[config.mk]
export PLATFORM = ihp-sg13g2
export DESIGN_NAME = fpu_issue_ctrl
export DESIGN_NICKNAME = d
export VERILOG_FILES = /design/src/rtl/fpu_pkg.sv /design/src/rtl/fpu_op_decoder.sv /design/src/rtl/fpu_issue_ctrl.sv
export SDC_FILE = /design/constraint.sdc
export NUM_CORES = 1
export LEC_CHECK = 0
export ABC_AREA = 1
export BUFFER_PORTS_ARGS = -buffer_cell sg13g2_buf_1
export CAP_MARGIN = 20
export CORE_MARGIN = 24
export CORE_UTILIZATION = 40
export DETAILED_ROUTE_END_ITERATION = 8
export GPL_ROUTABILITY_DRIVEN = 0
export PLACE_DENSITY = 0.69
export SLEW_MARGIN = 15
export SYNTH_ARGS = -nofsm -noshare
export SYNTH_HDL_FRONTEND = slang
export SYNTH_SLANG_ARGS = --single-unit
[constraint.sdc]
create_clock -name clk -period 2 [get_ports clk]
set_input_delay 0.1 -clock clk [delete_from_list [all_inputs] [get_ports clk]]
set_output_delay 0.1 -clock clk [all_outputs]
set_load 0.01 [all_outputs]
[src/rtl/fpu_pkg.sv]
// fpu_pkg: shared definitions for the FP issue controller.
//   - opcode encodings (FPU_OP_*)
//   - FSM state type (fpu_state_e)
//   - latency-select type (fpu_lat_sel_e)
//   - bit positions inside the 10-bit strobe vector
//   - default execute latencies
package fpu_pkg;

    localparam logic [3:0] FPU_OP_ADD = 4'd0;
    localparam logic [3:0] FPU_OP_SUB = 4'd1;
    localparam logic [3:0] FPU_OP_MUL = 4'd2;
    localparam logic [3:0] FPU_OP_DIV = 4'd3;
    localparam logic [3:0] FPU_OP_INV = 4'd4;
    localparam logic [3:0] FPU_OP_ABS = 4'd5;
    localparam logic [3:0] FPU_OP_BLT = 4'd6;
    localparam logic [3:0] FPU_OP_BEQ = 4'd7;
    localparam logic [3:0] FPU_OP_BGT = 4'd8;

    localparam int FPU_LAT_ADD_DEF = 1;
    localparam int FPU_LAT_MUL_DEF = 4;
    localparam int FPU_LAT_DIV_DEF = 16;

    // Strobe vector layout, MSB first: ADD SUB MUL DIV INV ABS COM BLT BEQ BGT
    localparam int STB_ADD = 9;
    localparam int STB_SUB = 8;
    localparam int STB_MUL = 7;
    localparam int STB_DIV = 6;
    localparam int STB_INV = 5;
    localparam int STB_ABS = 4;
    localparam int STB_COM = 3;
    localparam int STB_BLT = 2;
    localparam int STB_BEQ = 1;
    localparam int STB_BGT = 0;

    typedef enum logic [1:0] {
        ST_IDLE = 2'd0,
        ST_EXEC = 2'd1,
        ST_DONE = 2'd2
    } fpu_state_e;

    typedef enum logic [1:0] {
        LAT_SEL_ADD = 2'd0,
        LAT_SEL_MUL = 2'd1,
        LAT_SEL_DIV = 2'd2
    } fpu_lat_sel_e;

endpackage

[src/rtl/fpu_op_decoder.sv]
// fpu_op_decoder: combinational opcode decode.
//   opcode    in  4   instruction opcode
//   strobes   out 10  one-hot ALU strobe set (COM added for branches)
//   lat_sel   out     which execute latency applies
//   is_branch out 1   opcode is BLT/BEQ/BGT
//   illegal   out 1   opcode 9..15
module fpu_op_decoder
    import fpu_pkg::*;
(
    input  logic [3:0]   opcode,
    output logic [9:0]   strobes,
    output fpu_lat_sel_e lat_sel,
    output logic         is_branch,
    output logic         illegal
);

    always_comb begin
        strobes   = '0;
        lat_sel   = LAT_SEL_ADD;
        is_branch = 1'b0;
        illegal   = 1'b0;
        case (opcode)
            FPU_OP_ADD: strobes[STB_ADD] = 1'b1;
            FPU_OP_SUB: strobes[STB_SUB] = 1'b1;
            FPU_OP_MUL: begin
                strobes[STB_MUL] = 1'b1;
                lat_sel          = LAT_SEL_MUL;
            end
            FPU_OP_DIV: begin
                strobes[STB_DIV] = 1'b1;
                lat_sel          = LAT_SEL_DIV;
            end
            FPU_OP_INV: strobes[STB_INV] = 1'b1;
            FPU_OP_ABS: strobes[STB_ABS] = 1'b1;
            FPU_OP_BLT: begin
                strobes[STB_COM] = 1'b1;
                strobes[STB_BLT] = 1'b1;
                is_branch        = 1'b1;
            end
            FPU_OP_BEQ: begin
                strobes[STB_COM] = 1'b1;
                strobes[STB_BEQ] = 1'b1;
                is_branch        = 1'b1;
            end
            FPU_OP_BGT: begin
                strobes[STB_COM] = 1'b1;
                strobes[STB_BGT] = 1'b1;
                is_branch        = 1'b1;
            end
            default: illegal = 1'b1;
        endcase
    end

endmodule

[src/rtl/fpu_issue_ctrl.sv]
// fpu_issue_ctrl: sequences one FP instruction into the combinational ALU.
//   clk, rst_n            clock, async active-low reset
//   start, opcode         request (sampled in IDLE only)
//   rs_data, rt_data      source operands
//   flush                 synchronous abort, beats start
//   alu_result/com_result ALU outputs, sampled at end of EXEC
//   operand1/2, strobes   registered ALU inputs, held through EXEC
//   busy, done, wb_en, wb_data, branch_valid, branch_taken, err  status/results
// Handshake: start is accepted on a rising edge where state is IDLE and flush
// is low; there is no back-pressure, requests while busy are dropped. done is
// a single-cycle pulse, and wb_en/branch_valid/err are only meaningful with it.
module fpu_issue_ctrl
    import fpu_pkg::*;
#(
    parameter int LAT_ADD = FPU_LAT_ADD_DEF,
    parameter int LAT_MUL = FPU_LAT_MUL_DEF,
    parameter int LAT_DIV = FPU_LAT_DIV_DEF,
    parameter int CNT_W   = 5
) (
    input  logic        clk,
    input  logic        rst_n,
    input  logic        start,
    input  logic [3:0]  opcode,
    input  logic [31:0] rs_data,
    input  logic [31:0] rt_data,
    input  logic        flush,
    input  logic [31:0] alu_result,
    input  logic        alu_com_result,
    output logic [31:0] operand1,
    output logic [31:0] operand2,
    output logic        ADD,
    output logic        SUB,
    output logic        MUL,
    output logic        DIV,
    output logic        INV,
    output logic        ABS,
    output logic        COM,
    output logic        BLT,
    output logic        BEQ,
    output logic        BGT,
    output logic        busy,
    output logic        done,
    output logic        wb_en,
    output logic [31:0] wb_data,
    output logic        branch_valid,
    output logic        branch_taken,
    output logic        err
);

    fpu_state_e       state_q, state_d;
    logic [CNT_W-1:0] cnt_q, cnt_d;
    logic [31:0]      op1_q, op1_d;
    logic [31:0]      op2_q, op2_d;
    logic [9:0]       strb_q, strb_d;
    logic             is_branch_q, is_branch_d;
    logic             err_q, err_d;
    logic [31:0]      wb_data_q, wb_data_d;
    logic             taken_q, taken_d;

    logic [9:0]       dec_strobes;
    fpu_lat_sel_e     dec_lat_sel;
    logic             dec_is_branch;
    logic             dec_illegal;
    logic [CNT_W-1:0] lat_load;

    fpu_op_decoder u_dec (
        .opcode    (opcode),
        .strobes   (dec_strobes),
        .lat_sel   (dec_lat_sel),
        .is_branch (dec_is_branch),
        .illegal   (dec_illegal)
    );

    // Counter is loaded with L-1 so that L cycles elapse before capture.
    always_comb begin
        case (dec_lat_sel)
            LAT_SEL_MUL: lat_load = CNT_W'(LAT_MUL - 1);
            LAT_SEL_DIV: lat_load = CNT_W'(LAT_DIV - 1);
            default:     lat_load = CNT_W'(LAT_ADD - 1);
        endcase
    end

    always_comb begin
        state_d     = state_q;
        cnt_d       = cnt_q;
        op1_d       = op1_q;
        op2_d       = op2_q;
        strb_d      = strb_q;
        is_branch_d = is_branch_q;
        err_d       = err_q;
        wb_data_d   = wb_data_q;
        taken_d     = taken_q;

        case (state_q)
            ST_IDLE: begin
                if (start) begin
                    if (dec_illegal) begin
                        // Illegal ops never touch the ALU; report straight away.
                        err_d       = 1'b1;
                        is_branch_d = 1'b0;
                        state_d     = ST_DONE;
                    end else begin
                        op1_d       = rs_data;
                        op2_d       = rt_data;
                        strb_d      = dec_strobes;
                        cnt_d       = lat_load;
                        is_branch_d = dec_is_branch;
                        err_d       = 1'b0;
                        state_d     = ST_EXEC;
                    end
                end
            end
            ST_EXEC: begin
                if (cnt_q != '0) begin
                    cnt_d = cnt_q - 1'b1;
                end else begin
                    wb_data_d = alu_result;
                    taken_d   = is_branch_q & alu_com_result;
                    strb_d    = '0;
                    state_d   = ST_DONE;
                end
            end
            ST_DONE: begin
                err_d   = 1'b0;
                state_d = ST_IDLE;
            end
            default: state_d = ST_IDLE;
        endcase

        // Abort wins over everything; captured results are left untouched.
        if (flush) begin
            state_d   = ST_IDLE;
            strb_d    = '0;
            cnt_d     = '0;
            err_d     = 1'b0;
            wb_data_d = wb_data_q;
            taken_d   = taken_q;
        end
    end

    always_ff @(posedge clk or negedge rst_n) begin
        if (!rst_n) begin
            state_q     <= ST_IDLE;
            cnt_q       <= '0;
            op1_q       <= '0;
            op2_q       <= '0;
            strb_q      <= '0;
            is_branch_q <= 1'b0;
            err_q       <= 1'b0;
            wb_data_q   <= '0;
            taken_q     <= 1'b0;
        end else begin
            state_q     <= state_d;
            cnt_q       <= cnt_d;
            op1_q       <= op1_d;
            op2_q       <= op2_d;
            strb_q      <= strb_d;
            is_branch_q <= is_branch_d;
            err_q       <= err_d;
            wb_data_q   <= wb_data_d;
            taken_q     <= taken_d;
        end
    end

    assign operand1 = op1_q;
    assign operand2 = op2_q;
    assign {ADD, SUB, MUL, DIV, INV, ABS, COM, BLT, BEQ, BGT} = strb_q;

    // A flush during the DONE cycle suppresses that cycle's completion.
    assign busy         = (state_q != ST_IDLE);
    assign done         = (state_q == ST_DONE) && !flush;
    assign wb_en        = done && !err_q && !is_branch_q;
    assign branch_valid = done && !err_q && is_branch_q;
    assign err          = done && err_q;
    assign wb_data      = wb_data_q;
    assign branch_taken = taken_q;

endmodule

* Word-level counts from Yosys, hierarchy flattened
Index checks and enable logic that the tools add are counted.
Word-level totals: word-level logic and storage cells 84, bits of input ports 105, output and inout bits 112, register bits after elaboration 116
Operators by class: equality and inequality tests 16, bitwise gates (word level) 3, add/subtract/negate cells 1, muxes and demuxes 32, reduce and logical (&&, ||, !) cells 23
Operator list (number):
- 10-bit two-way mux | 4
- 5-bit two-way mux | 4
- 10-bit one-hot mux with 2 select lines | 1
- 4-bit by 3-bit == test with 1-bit output, second input constant | 4
- 1-bit two-way mux | 14
- 3-bit != test, second input constant | 4
- 5-bit one-hot mux with 2 select lines | 1
- 9-bit OR reduction | 1
- 4-bit by 2-bit == test with 1-bit output, second input constant | 2
- 2-bit two-way mux | 4
- 2-bit one-hot mux with 2 select lines | 2
- 4-bit one-hot mux with 2 select lines | 1
- 4-bit AND reduction | 2
- 2-bit AND reduction | 3
- 3-bit AND reduction | 2
- 3-bit nonzero test | 2
- 1-bit logical AND | 5
- 5-bit nonzero test | 1
- 5-bit by 1-bit subtractor with 5-bit output, second input constant | 1
- 2-bit by 1-bit == test with 1-bit output, second input constant | 2
- 2-bit == test, second input constant | 2
- 4-bit by 1-bit == test with 1-bit output, second input constant | 1
- 4-bit == test, second input constant | 1
- 4-bit zero test | 1
- other kinds (7) | 10

* Longest topological paths before layout
Gate-level depths: netlist (run 1).
depth after elaboration 8, gate-level depth with buffers 9, depth with buffers taken out 8

* Hierarchy
Synthesis (run 1) repeated with hierarchy kept, for this count alone.
Second synthesis, totals: cell total of the unflattened synthesis 438, area, all modules 9010.3 um^2
Modules (own cells, without submodules):
- fpu_issue_ctrl | cells each 415, instances 1, area each 8821.6 um^2, sequential area each 5682.7 um^2
- fpu_op_decoder | cells each 23, instances 1, area each 188.7 um^2, sequential area each 0.0 um^2

* Worst setup path before layout (run 1)
Ideal clock, no wire load.
kind register to register, start reg state_q[0], end reg op1_q[0], in the netlist operand1[0], library setup time 118 ps, clock period less this slack 973 ps, path buffers 3, stages on the path, launching flop included 9, required time 1882 ps, data arrival time 855 ps, slack 1027 ps, cells stage by stage dfrbpq_1 > buf_8 > nor2_2 > inv_1 > nor2_2 > nand2_1 > buf_4 > buf_8 > mux2_1
On the way: word-level cells in the longest chain between the ends 2
Ends and longest elaborated chain:
- start, declared | line fpu_issue_ctrl.sv:50 | fpu_state_e state_q, state_d;
- start signal, assigned | line fpu_issue_ctrl.sv:153 | state_q <= state_d;
- 2-bit zero test | line fpu_issue_ctrl.sv:94 | case (state_q)
- 3-bit AND reduction (no source line)
- end signal, assigned | line fpu_issue_ctrl.sv:155 | op1_q <= op1_d;
- end, declared | line fpu_issue_ctrl.sv:52 | logic [31:0] op1_q, op1_d;
Every way passes these cells. A chain may end at the register's enable or synchronous reset.

* Worst setup path in the final report (run 1)
start reg state_q[0], end reg wb_data_q[23], in the netlist wb_data[23]
On the way: word-level cells in the longest chain between the ends 2
Ends and longest elaborated chain:
- 2-bit by 1-bit == test with 1-bit output | line fpu_issue_ctrl.sv:94
- 3-bit AND reduction (no source line)
- end signal, assigned | line fpu_issue_ctrl.sv:160 | wb_data_q <= wb_data_d;
- end, declared | line fpu_issue_ctrl.sv:57 | logic [31:0] wb_data_q, wb_data_d;
Every way passes these cells.

==> impl_metrics.csv, run 1 <==
group,metric,value,unit
outcome,status,"complete, but fails checks",
outcome,violations,"max-fanout violations",
finish,fin_area,13700,um^2
power_and_ir_drop,swShare,22.0,%
finish,final_net_count,935,
clock_tree,postCtsSetupRepairBufs,0,
critical_path,r2r-start,"state_q[0]$_DFFE_PN0P_",
sta,fin_setup_tns,0,ns
hold_path,hp-class,"in2reg",
critical_path,cp_cell_sequence,"buf_1 > nand3_1 > nor2_2 > buf_1 > buf_1 > nand2_1 > o21ai_1",
place,dpl_cell_area,10600,um^2
yosys,syn_inst,433,
critical_path,cp-start-kind,"flip-flop",
floorplan,row_count,38,
sta,drv_fanout,1,
critical_path,r2r.worst_path.cells,7,
yosys,yosysWarnings,1,
power_and_ir_drop,ir_drop,12.1,mV
critical_path,slowest_stage,"buf_1",
yosys,synth-seq-cells,116,
yosys,seq_area_frac_synth,63.4,%
floorplan,start_util,41.8,%
global_routing,track_usage,8.77,%
global_routing,grt_max_degree,17,
routing,vias_per_cell,5.41,
finish,drive_gt1_share,6.90,%
critical_path,cp_num_cells,7,
routing,via_count,4541,
critical_path,r2r_end,"wb_data[23]$_DFFE_PN0P_",
global_routing,overflow,0,
hold_path,min_from,"opcode[1]",
hold_path,whs_endpoint,"strb_q[4]$_DFFE_PN0P_",
finish,area_growth,53.4,%
finish,nFillCells,973,
sta,final_hold_viol_count,0,
critical_path,cp_slowest_stage_delay,0.22,ns
yosys,synth.distinct_cells,18,
floorplan,taps,0,
global_routing,antenna_found_initial,0,
critical_path,cp_top_family,"buffers and inverters",
yosys,syn_avg_cell_area,20.7,um^2
floorplan,die-area,39100,um^2
clock_tree,cts_buffers,49,
sta,post-route-period-util,72.3,%
place,portBuffers,216,
routing,drc_errors,0,
sta,hold_ws,0.0228,ns
power_and_ir_drop,p_leak,618,nW
critical_path,worst-endpoint-required,2.23,ns
power_and_ir_drop,p_switching,2.06,mW
yosys,syn-cell-area,8960,um^2
clock_tree,path_clk_slew,0.03,ns
power_and_ir_drop,comb_power_share,17.3,%
routing,avgRoutedWirePerCell,30.3,um
sta,rsz0062_at_grt,"no",
clock_tree,clkLatencyLatePin,0.37,ns
critical_path,critPathKind,"reg2reg",
global_routing,grt_pass1_wl,37900,um
power_and_ir_drop,p_int,7.32,mW
critical_path,critPathCaptureType,"flip-flop",
critical_path,crit_buf_inv,3,
run,drv_cap,0,
floorplan,die_height,198,um
yosys,syn_nets,538,
sta,setup_violations,0,
floorplan,die_w,198,um
routing,drtPass1Iterations,5,
hold_path,whs_path_depth,4,
routing,detail-route-antenna-nets,0,
critical_path,cp_common_cell,"buf_1",
routing,dr.first_iter.drc_count,316,
floorplan,core_area,21400,um^2
power_and_ir_drop,p_seq_share,47.4,%
clock_tree,cts_tree,"built",
clock_tree,htree_levels,5,
sta,finalCriticalPeriod,1.45,ns
clock_tree,clock-root-buffer,"buf_8",
global_routing,grt_pass1_vias,4827,
power_and_ir_drop,clockPowerShare,35.3,%
power_and_ir_drop,finalPower,9.38,mW
power_and_ir_drop,powerDensity,683,nW/um^2
clock_tree,clkSinkCount,116,
critical_path,rrSetupSlack,0.55,ns
critical_path,worstPathArrival,1.67,ns
critical_path,crit_fanout,8,
clock_tree,clock_path_buffers,3,
floorplan,io_pins,217,
finish,num_antenna_cells,0,
routing,wirelength,25500,um
sta,relSlewSlack,89.5,%
place,dp_hpwl,17700,um
sta,finClkSkew,0.00735,ns
sta,drv_slew,0,
sta,worst_pin_slew,0.264,ns
sta,max_freq,692,MHz
[power groups by stage]
stage	registers (mW)	clock network (mW)	logic (mW)
6_report	4.45	3.31	1.62
5_1_grt	4.51	3.47	1.78
4_1_cts	4.43	3.33	1.61
3_5_place_dp	4.44	0	1.48
3_3_place_gp	4.42	0	1.46
2_1_floorplan	4.56	0	0.637
[synth_stat cells]
cell type	count	area share, %
nor2_2	5	0.61
nor2b_1	2	0.20
buf_2	4	0.40
nand4_1	1	0.12
inv_1	50	3.0
nand3_1	21	2.1
xnor2_1	1	0.16
buf_8	11	2.9
mux2_1	64	13
buf_4	2	0.32
nand2_2	1	0.12
nand2_1	90	7.3
dfrbpq_1	116	63
a21oi_1	5	0.51
or2_1	1	0.10
nor2_1	11	0.89
o21ai_1	40	4.0
nor3_1	8	0.81
[worst register-to-register path: cells and delay by family (launching register included)]
family	cells	stage delay [ns]
buffers and inverters	3	0.57
AND/OR/NAND/NOR	3	0.50
flip-flops	1	0.20
AO/OA/AOI/OAI	1	0.05
[through the flow]
step	setup WS [ns]	util, %	instances
6_report	0.555	64.1	840
5_1_grt	0.365	64.1	840
4_1_cts	0.566	64.1	840
3_5_place_dp	0.558	49.3	681
3_3_place_gp	0.637	49.3	681
2_1_floorplan	1.03	-	433
[layout make-up]
class	instances	area, um^2	share of cell area (%)
flip-flops and latches	116	5680	41.3
repair buffers	363	3540	25.7
multi-input cells	250	2680	19.5
clock buffers	49	1500	10.9
inverters	50	272	1.98
clock inverters	12	65.3	0.475
[placed cells by master (no fill, tap or decap)]
cell           synthesis  final
mux2_1                64     64
buf_16                 0     16
dlygate4sd3_1          0     98
nand3_1               21     21
nor2b_1                2      2
nor2_2                 5      5
nor3_1                 8      8
nand4_1                1      1
nand2_2                1      1
buf_8                 11     33
buf_2                  4      1
buf_1                  0    262
nor2_1                11     11
nand2_1               90     90
buf_4                  2      2
dfrbpq_1             116    116
a21oi_1                5      5
inv_1                 50     62
or2_1                  1      1
o21ai_1               40     40
xnor2_1                1      1
[registers in the layout (all words and copies together), names as in the netlist]
signal and flops:
operand1 32, strb_q 10, branch_taken 1, wb_data 32
operand2 32, is_branch_q 1, cnt_q 5, state_q 2
err_q 1
[metal layers]
layer	global-route usage (%)	vias to the layer above	share of wire [%]	wire length [um]
Metal1	-	2321	-	-
Metal2	22.7	2136	56	14300
Metal3	13.0	84	41	10500
Metal4	0.498	0	2.4	608
Metal5	0	-	0	0
[worst max path at each step]
stage	endpoint	startpoint
2_1_floorplan	operand1[0]$_DFFE_PN0P_	state_q[0]$_DFFE_PN0P_
3_3_place_gp	wb_data[23]$_DFFE_PN0P_	state_q[0]$_DFFE_PN0P_
3_5_place_dp	wb_data[9]$_DFFE_PN0P_	state_q[0]$_DFFE_PN0P_
4_1_cts	wb_data[9]$_DFFE_PN0P_	state_q[0]$_DFFE_PN0P_
5_1_grt	wb_data[23]$_DFFE_PN0P_	state_q[0]$_DFFE_PN0P_
6_report	wb_data[23]$_DFFE_PN0P_	state_q[0]$_DFFE_PN0P_
[timing repair]
| item | 4_1_cts | 5_1_grt |
|---|---|---|
| hold endpoints to repair | 98 | 0 |
| gates resized for setup | 0 | 0 |
| hold buffers | 98 | 0 |
[cell families after synthesis]
group,synth area share (%)
XOR/XNOR,0.162
multiplexers,13.0
AND/OR/NAND/NOR,12.3
flip-flops,63.4
AO/OA/AOI/OAI,4.55
buffers and inverters,6.66
No activity file was read; power rests on OpenSTA's default activity.
==> run 2: changes to the inputs <==
ABC_AREA = 0   (was 1)
PLACE_DENSITY = 0.72   (was 0.69)
clock period = 1.2 ns   (was 2 ns; I/O delays follow)
==> run 2 against run 1 <==
  * The flow still finishes with violations (max-fanout violations)
  * Highest routed layer is now Metal5
  * Die area decreased by 1.9%
  * Via count is 6.4% lower
  * Largest cell class unchanged
  * Clock skew fell by 0.0014 ns
  * Hold slack worse by 0.0022 ns
  * Combinational power is 28% higher
  * Core utilization rose by 2.0 points
  * Clock power rose by 66%
  * Synthesized cell count decreased by 22%
  * First-iteration DRC count shrank 29%
==> impl_metrics.csv, run 2 <==
group,metric,value,unit
yosys,syn_nets,442,
clock_tree,clkSinkCount,116,
hold_path,hp-class,"in2reg",
sta,setup_violations,0,
power_and_ir_drop,swShare,19.5,%
routing,detail-route-antenna-nets,0,
power_and_ir_drop,p_int,11.6,mW
finish,layout.cells.most_common,"buf_1",
outcome,status,"complete, but fails checks",
routing,drc_errors,0,
critical_path,crit_buf_inv,3,
power_and_ir_drop,p_switching,2.81,mW
sta,setup_slack,0.0141,ns
yosys,yosysWarnings,1,
power_and_ir_drop,p_leak,602,nW
place,post-place-ws,0.0474,ns
global_routing,grt_pass1_wl,36300,um
routing,wirelength,24200,um
sta,drv_slew,0,
floorplan,die_height,196,um
run,drv_cap,0,
yosys,synth.top_cell.area_share,65.1,%
power_and_ir_drop,p_seq_share,47.4,%
routing,vias_per_cell,5.53,
critical_path,crit_fanout,6,
routing,avgRoutedWirePerCell,31.5,um
yosys,seq_area_frac_synth,65.1,%
global_routing,grt_max_degree,17,
sta,finalCriticalPeriod,1.19,ns
place,dp_hpwl,17100,um
finish,drive_gt1_share,11.7,%
finish,layout_common_cells,"259 x buf_1, 114 x dfrbpq_1, 100 x dlygate4sd3_1",
power_and_ir_drop,ir_drop,18.1,mV
critical_path,slowest_stage,"dfrbpq_2",
floorplan,taps,0,
floorplan,start_util,41.3,%
floorplan,io_pins,217,
sta,worst_pin_slew,0.244,ns
power_and_ir_drop,clockPowerShare,38.2,%
clock_tree,clock_path_buffers,3,
critical_path,critPathKind,"reg2out",
yosys,syn-cell-area,8730,um^2
critical_path,cp-start-kind,"flip-flop",
floorplan,die-area,38300,um^2
finish,num_antenna_cells,0,
finish,final_net_count,864,
yosys,yosysMostFrequentCell,"dfrbpq_1",
global_routing,track_usage,8.50,%
sta,relSlewSlack,90.3,%
clock_tree,htree_levels,5,
sta,finClkSkew,0.00595,ns
routing,via_count,4250,
power_and_ir_drop,powerDensity,1030,nW/um^2
clock_tree,cts_tree,"built",
clock_tree,cts_buffers,49,
critical_path,critPathCaptureType,"output pin",
finish,fin_area,14000,um^2
sta,max_freq,843,MHz
floorplan,die_w,196,um
yosys,yosys.area.top_type,"dfrbpq_1",
critical_path,worst-endpoint-required,1.14,ns
critical_path,cp_cell_sequence,"buf_8 > buf_8 > nor3_2 > and2_1 > nor2b_2 > buf_2",
critical_path,cp_top_family,"simple AND/OR/NAND/NOR gates",
outcome,violations,"max-fanout violations",
sta,drv_fanout,1,
clock_tree,clkLatencyLatePin,0.36,ns
yosys,netlist_top_cells_area,"dfrbpq_1 65%, mux2_1 20%, buf_8 2.4%, o21ai_1 1.6%, nand2b_1 1.2%",
finish,final_core_util,66.1,%
floorplan,core_area,21200,um^2
finish,area_growth,60.2,%
routing,dr.first_iter.drc_count,223,
place,portBuffers,216,
yosys,synth-seq-cells,116,
clock_tree,path_clk_slew,0.02,ns
yosys,yosys_most_used_dff,"dfrbpq_1",
sta,fin_setup_tns,0,ns
yosys,syn_avg_cell_area,25.9,um^2
sta,rsz0062_at_grt,"yes",
yosys,synthTopCellsByCount,"116 x dfrbpq_1, 96 x mux2_1, 15 x o21ai_1, 12 x nand2b_1",
critical_path,worstPathArrival,1.13,ns
critical_path,cp_common_cell,"buf_8",
sta,final_hold_viol_count,0,
global_routing,grt_pass1_vias,4552,
power_and_ir_drop,comb_power_share,14.4,%
clock_tree,clock-root-buffer,"buf_8",
critical_path,cp_slowest_stage_delay,0.19,ns
yosys,syn_inst,337,
critical_path,rrSetupSlack,0.09,ns
place,dpl_cell_area,10700,um^2
floorplan,row_count,38,
global_routing,overflow,0,
global_routing,antenna_found_initial,0,
sta,post-route-period-util,98.8,%
routing,drtPass1Iterations,4,
yosys,synth.distinct_cells,26,
[run 2: cell types whose count changed in the layout (fill, tap and decap cells not counted), moves of 9 or more]
cell,delta
nand3_1,-14
o21ai_1,-25
inv_1,-47
buf_2,+11
nand2b_1,+12
mux2_1,+32
nand2_1,-83
buf_8,+9
[run 2: power groups by stage]
stage | logic, mW | clock network [mW] | registers [mW]
floorplan | 0.725 | 0 | 6.97
global placement | 1.81 | 0 | 6.81
detailed placement | 1.84 | 0 | 6.83
CTS | 2.06 | 5.53 | 6.81
global route | 2.24 | 5.76 | 6.90
finish | 2.07 | 5.49 | 6.82
[run 2: area by class of cell]
type,instances,area (um^2)
Timing Repair Buffer,387,3940
Inverter,4,23.6
Fill cell,893,7180
Clock inverter,12,65.3
Clock buffer,49,1500
Multi-Input combinational cell,201,2770
Sequential cell,116,5690
[run 2: final timing paths]
path / startpoint / end / cells after the start
setup / recovery: state_q[0]$_DFFE_PN0P_ / wb_en / 6
hold / removal: opcode[2] / strb_q[8]$_DFFE_PN0P_ / 4
setup reg to reg: state_q[0]$_DFFE_PN0P_ / strb_q[7]$_DFFE_PN0P_ / 7
hold reg to reg: cnt_q[4]$_DFFE_PN0P_ / cnt_q[4]$_DFFE_PN0P_ / 2
max in group asynchronous: rst_n / operand1[28]$_DFFE_PN0P_ / 3
min in group asynchronous: rst_n / strb_q[0]$_DFFE_PN0P_ / 1
[run 2: per-stage QoR]
stage	power, mW	hold slack [ns]	cells
after detailed placement	8.67	0.245	602
after global placement	8.62	0.240	602
final	14.4	0.0207	769
after CTS	14.4	0.000777	764
after floorplan	7.70	0.157	337
after global routing	14.9	0.0284	769
[run 2: logic make-up after synthesis]
family / share of synthesized area (%)
DFF: 65.1
muxes: 20.2
and+or+nand+nor: 8.85
buffers and inverters: 3.37
AOI/OAI and AO/OA: 2.55
[run 2: timing repair]
item	4_1_cts	5_1_grt
endpoints found under the setup margin	3	55
hold endpoints to repair	100	0
gates resized for setup	7	10
setup buffers	1	5
hold buffers	100	0
pin swaps	2	3
[run 2: worst reg2reg max path: cells and delay by family, from the launching register on]
kind,cells,stage delay (ns)
AO/OA/AOI/OAI,1,0.07
buffers and inverters,2,0.15
flip-flops,1,0.19
AND/OR/NAND/NOR,4,0.55
[run 2: metal layers]
| layer | share of wire [%] | track usage [%] | wire, um |
|---|---|---|---|
| Metal3 | 41 | 12.5 | 9960 |
| Metal5 | 0.066 | 0 | 16 |
| Metal2 | 57 | 22.5 | 13800 |
| Metal4 | 1.9 | 0.172 | 458 |
==> run 3: changes to the inputs <==
PLACE_DENSITY = 0.71   (was 0.72)
SYNTH_HIERARCHICAL = 1   (was not set)
==> run 3 against run 2 <==
  * The flow still finishes with violations (max-fanout violations)
  * Critical path type is now in2reg
  * Sequential share of layout area rose by 0.57 points
  * Combinational power grew 8%
  * Via count shrank 3.6%
  * Sequential cell count unchanged
  * Total power increased by 2.8%
==> impl_metrics.csv, run 3 <==
group,metric,value,unit
sta,fin_setup_tns,0,ns
outcome,status,"complete, but fails checks",
global_routing,overflow,0,
finish,regArea,5680,um^2
yosys,synth-seq-cells,116,
critical_path,critical_path.startpoint,"opcode[3]",
finish,final_net_count,862,
clock_tree,clock_path_buffers,3,
floorplan,taps,0,
finish,layout_common_cells,"256 x buf_1, 116 x dfrbpq_1, 100 x dlygate4sd3_1",
finish,multi_input_area,2780,um^2
sta,drv_slew,0,
sta,setup_slack,0.0498,ns
critical_path,cp-start-kind,"input pin",
finish,nFillCells,918,
sta,final_hold_viol_count,0,
critical_path,r2r.worst_path.cells,5,
routing,vias_per_cell,5.34,
clock_tree,htree_levels,5,
sta,rsz0062_at_grt,"no",
sta,relSlewSlack,89.6,%
place,placed_cells,606,
routing,drc_errors,0,
sta,setup_violations,0,
yosys,syn_inst,350,
place,post-place-ws,-0.0126,ns
critical_path,critPathKind,"in2reg",
routing,via_count,4098,
finish,layout.cells.most_common,"buf_1",
sta,finClkSkew,0.0140,ns
floorplan,die_w,196,um
critical_path,worstPathArrival,1.40,ns
floorplan,core_area,21200,um^2
clock_tree,clkLatencyLatePin,0.37,ns
floorplan,die_height,196,um
finish,final_cells,767,
run,drv_cap,0,
hold_path,hp-class,"in2reg",
yosys,syn_avg_cell_area,25.1,um^2
floorplan,die-area,38500,um^2
finish,final_core_util,64.9,%
yosys,synth.top_cell.area_share,64.6,%
finish,drive_gt1_share,10.0,%
routing,detail-route-antenna-nets,0,
sta,finalCriticalPeriod,1.15,ns
clock_tree,path_clk_slew,0.02,ns
global_routing,grt_pass1_wl,34600,um
global_routing,grt_max_degree,17,
critical_path,worstSetupEndpoint,"operand2[29]$_DFFE_PN0P_",
routing,drtPass1Iterations,4,
global_routing,grt_pass1_vias,4529,
critical_path,critPathCaptureType,"flip-flop",
yosys,netlist_top_cells_area,"dfrbpq_1 65%, mux2_1 20%, buf_8 2.4%, nand2_1 2.1%, o21ai_1 1.2%",
yosys,syn-cell-area,8790,um^2
routing,wirelength,23300,um
sta,worst_pin_slew,0.261,ns
floorplan,io_pins,217,
yosys,synth.distinct_cells,32,
routing,dr.first_iter.drc_count,215,
clock_tree,clkSinkCount,116,
yosys,yosys.area.top_type,"dfrbpq_1",
finish,fin_area,13800,um^2
clock_tree,clock-root-buffer,"buf_8",
outcome,violations,"max-fanout violations",
floorplan,row_count,38,
sta,max_freq,869,MHz
yosys,syn_nets,455,
yosys,seq_area_frac_synth,64.6,%
yosys,synthTopCellsByCount,"116 x dfrbpq_1, 95 x mux2_1, 25 x nand2_1, 12 x o21ai_1",
critical_path,r2r-start,"state_q[0]$_DFFE_PN0P_",
yosys,yosysWarnings,4,
sta,post-route-period-util,95.8,%
critical_path,rrSetupSlack,0.08,ns
global_routing,track_usage,8.08,%
sta,drv_fanout,1,
global_routing,antenna_found_initial,0,
floorplan,start_util,41.4,%
clock_tree,cts_buffers,49,
power_and_ir_drop,ir_drop,10.4,mV
place,dp_hpwl,16700,um
critical_path,r2r_end,"operand2[29]$_DFFE_PN0P_",
place,dpl_cell_area,10600,um^2
clock_tree,cts_tree,"built",
finish,area_growth,56.8,%
yosys,yosysMostFrequentCell,"dfrbpq_1",
finish,num_antenna_cells,0,
place,portBuffers,216,
routing,avgRoutedWirePerCell,30.4,um
power_and_ir_drop,powerDensity,1070,nW/um^2
power_and_ir_drop,p_leak,614,nW
yosys,yosys_most_used_dff,"dfrbpq_1",
critical_path,crit_fanout,8,
critical_path,worst-endpoint-required,1.45,ns
[run 3: cell count changes after synthesis, sizes merged, moves of 3 or more]
cell,previous run,this run
a21oi,6,12
nand3b,5,2
inv,4,11
o21ai,15,12
nor2b,11,5
nor4,0,6
nand2,7,27
nand4,8,1
[run 3: area by class of cell]
cell class	count	share of cell area (%)
clock buffer	49	10.9
clock inverter	12	0.474
inverter	11	0.447
multi-input combinational	207	20.2
sequential	116	41.2
timing repair buffer	372	26.8
[run 3: logic make-up after synthesis]
logic type | after synthesis | share of synthesized area, %
AO/OA/AOI/OAI | 28 | 3.05
multiplexers | 98 | 20.3
buffers and inverters | 27 | 3.80
AND/OR/NAND/NOR | 81 | 8.23
flip-flops | 116 | 64.6
[run 3: worst min-delay path by stage]
| stage | slack (ns) | startpoint | cells past startpoint | to |
|---|---|---|---|---|
| after floorplan | 0.12 | flush | 1 | err_q$_DFFE_PN0P_ |
| after global placement | 0.25 | alu_result[7] | 2 | wb_data[7]$_DFFE_PN0P_ |
| after detailed placement | 0.25 | alu_result[12] | 2 | wb_data[12]$_DFFE_PN0P_ |
| after CTS | 0.008 | opcode[2] | 5 | strb_q[0]$_DFFE_PN0P_ |
| after global routing | 0.05 | opcode[2] | 5 | strb_q[0]$_DFFE_PN0P_ |
| final | 0.03 | opcode[1] | 5 | strb_q[0]$_DFFE_PN0P_ |
[run 3: layer usage]
layer	track usage [%]	routed length, um	vias up
Metal5	0	0	-
Metal4	0.0685	361	0
Metal1	-	-	2144
Metal2	21.5	13600	1894
Metal3	11.8	9330	60
[run 3: critical path: stages]
cell and delay, ns:
dlygate4sd3_1 0.35, buf_1 0.15, and2_1 0.18, nor2b_1 0.07
nand2b_1 0.06, buf_4 0.12, buf_1 0.21, mux2_1 0.21
[run 3: repair_timing]
item,4_1_cts,5_1_grt
hold buffers,100,0
gates resized for setup,0,3
endpoints found under the hold margin,100,0
setup buffers,0,0
endpoints found under the setup margin,0,20
[run 3: report_power, final]
part           internal, mW  total (mW)  switching, mW
logic                  1.21        2.24           1.04
clock network          3.97        5.51           1.54
registers              6.68        7.04          0.365
[run 3: per-stage QoR]
step	hold WS (ns)	total power, mW
after floorplan	0.116	8.07
after global placement	0.249	9.04
after detailed placement	0.249	9.12
after CTS	0.00799	14.9
after global routing	0.0548	15.4
final	0.0251	14.8
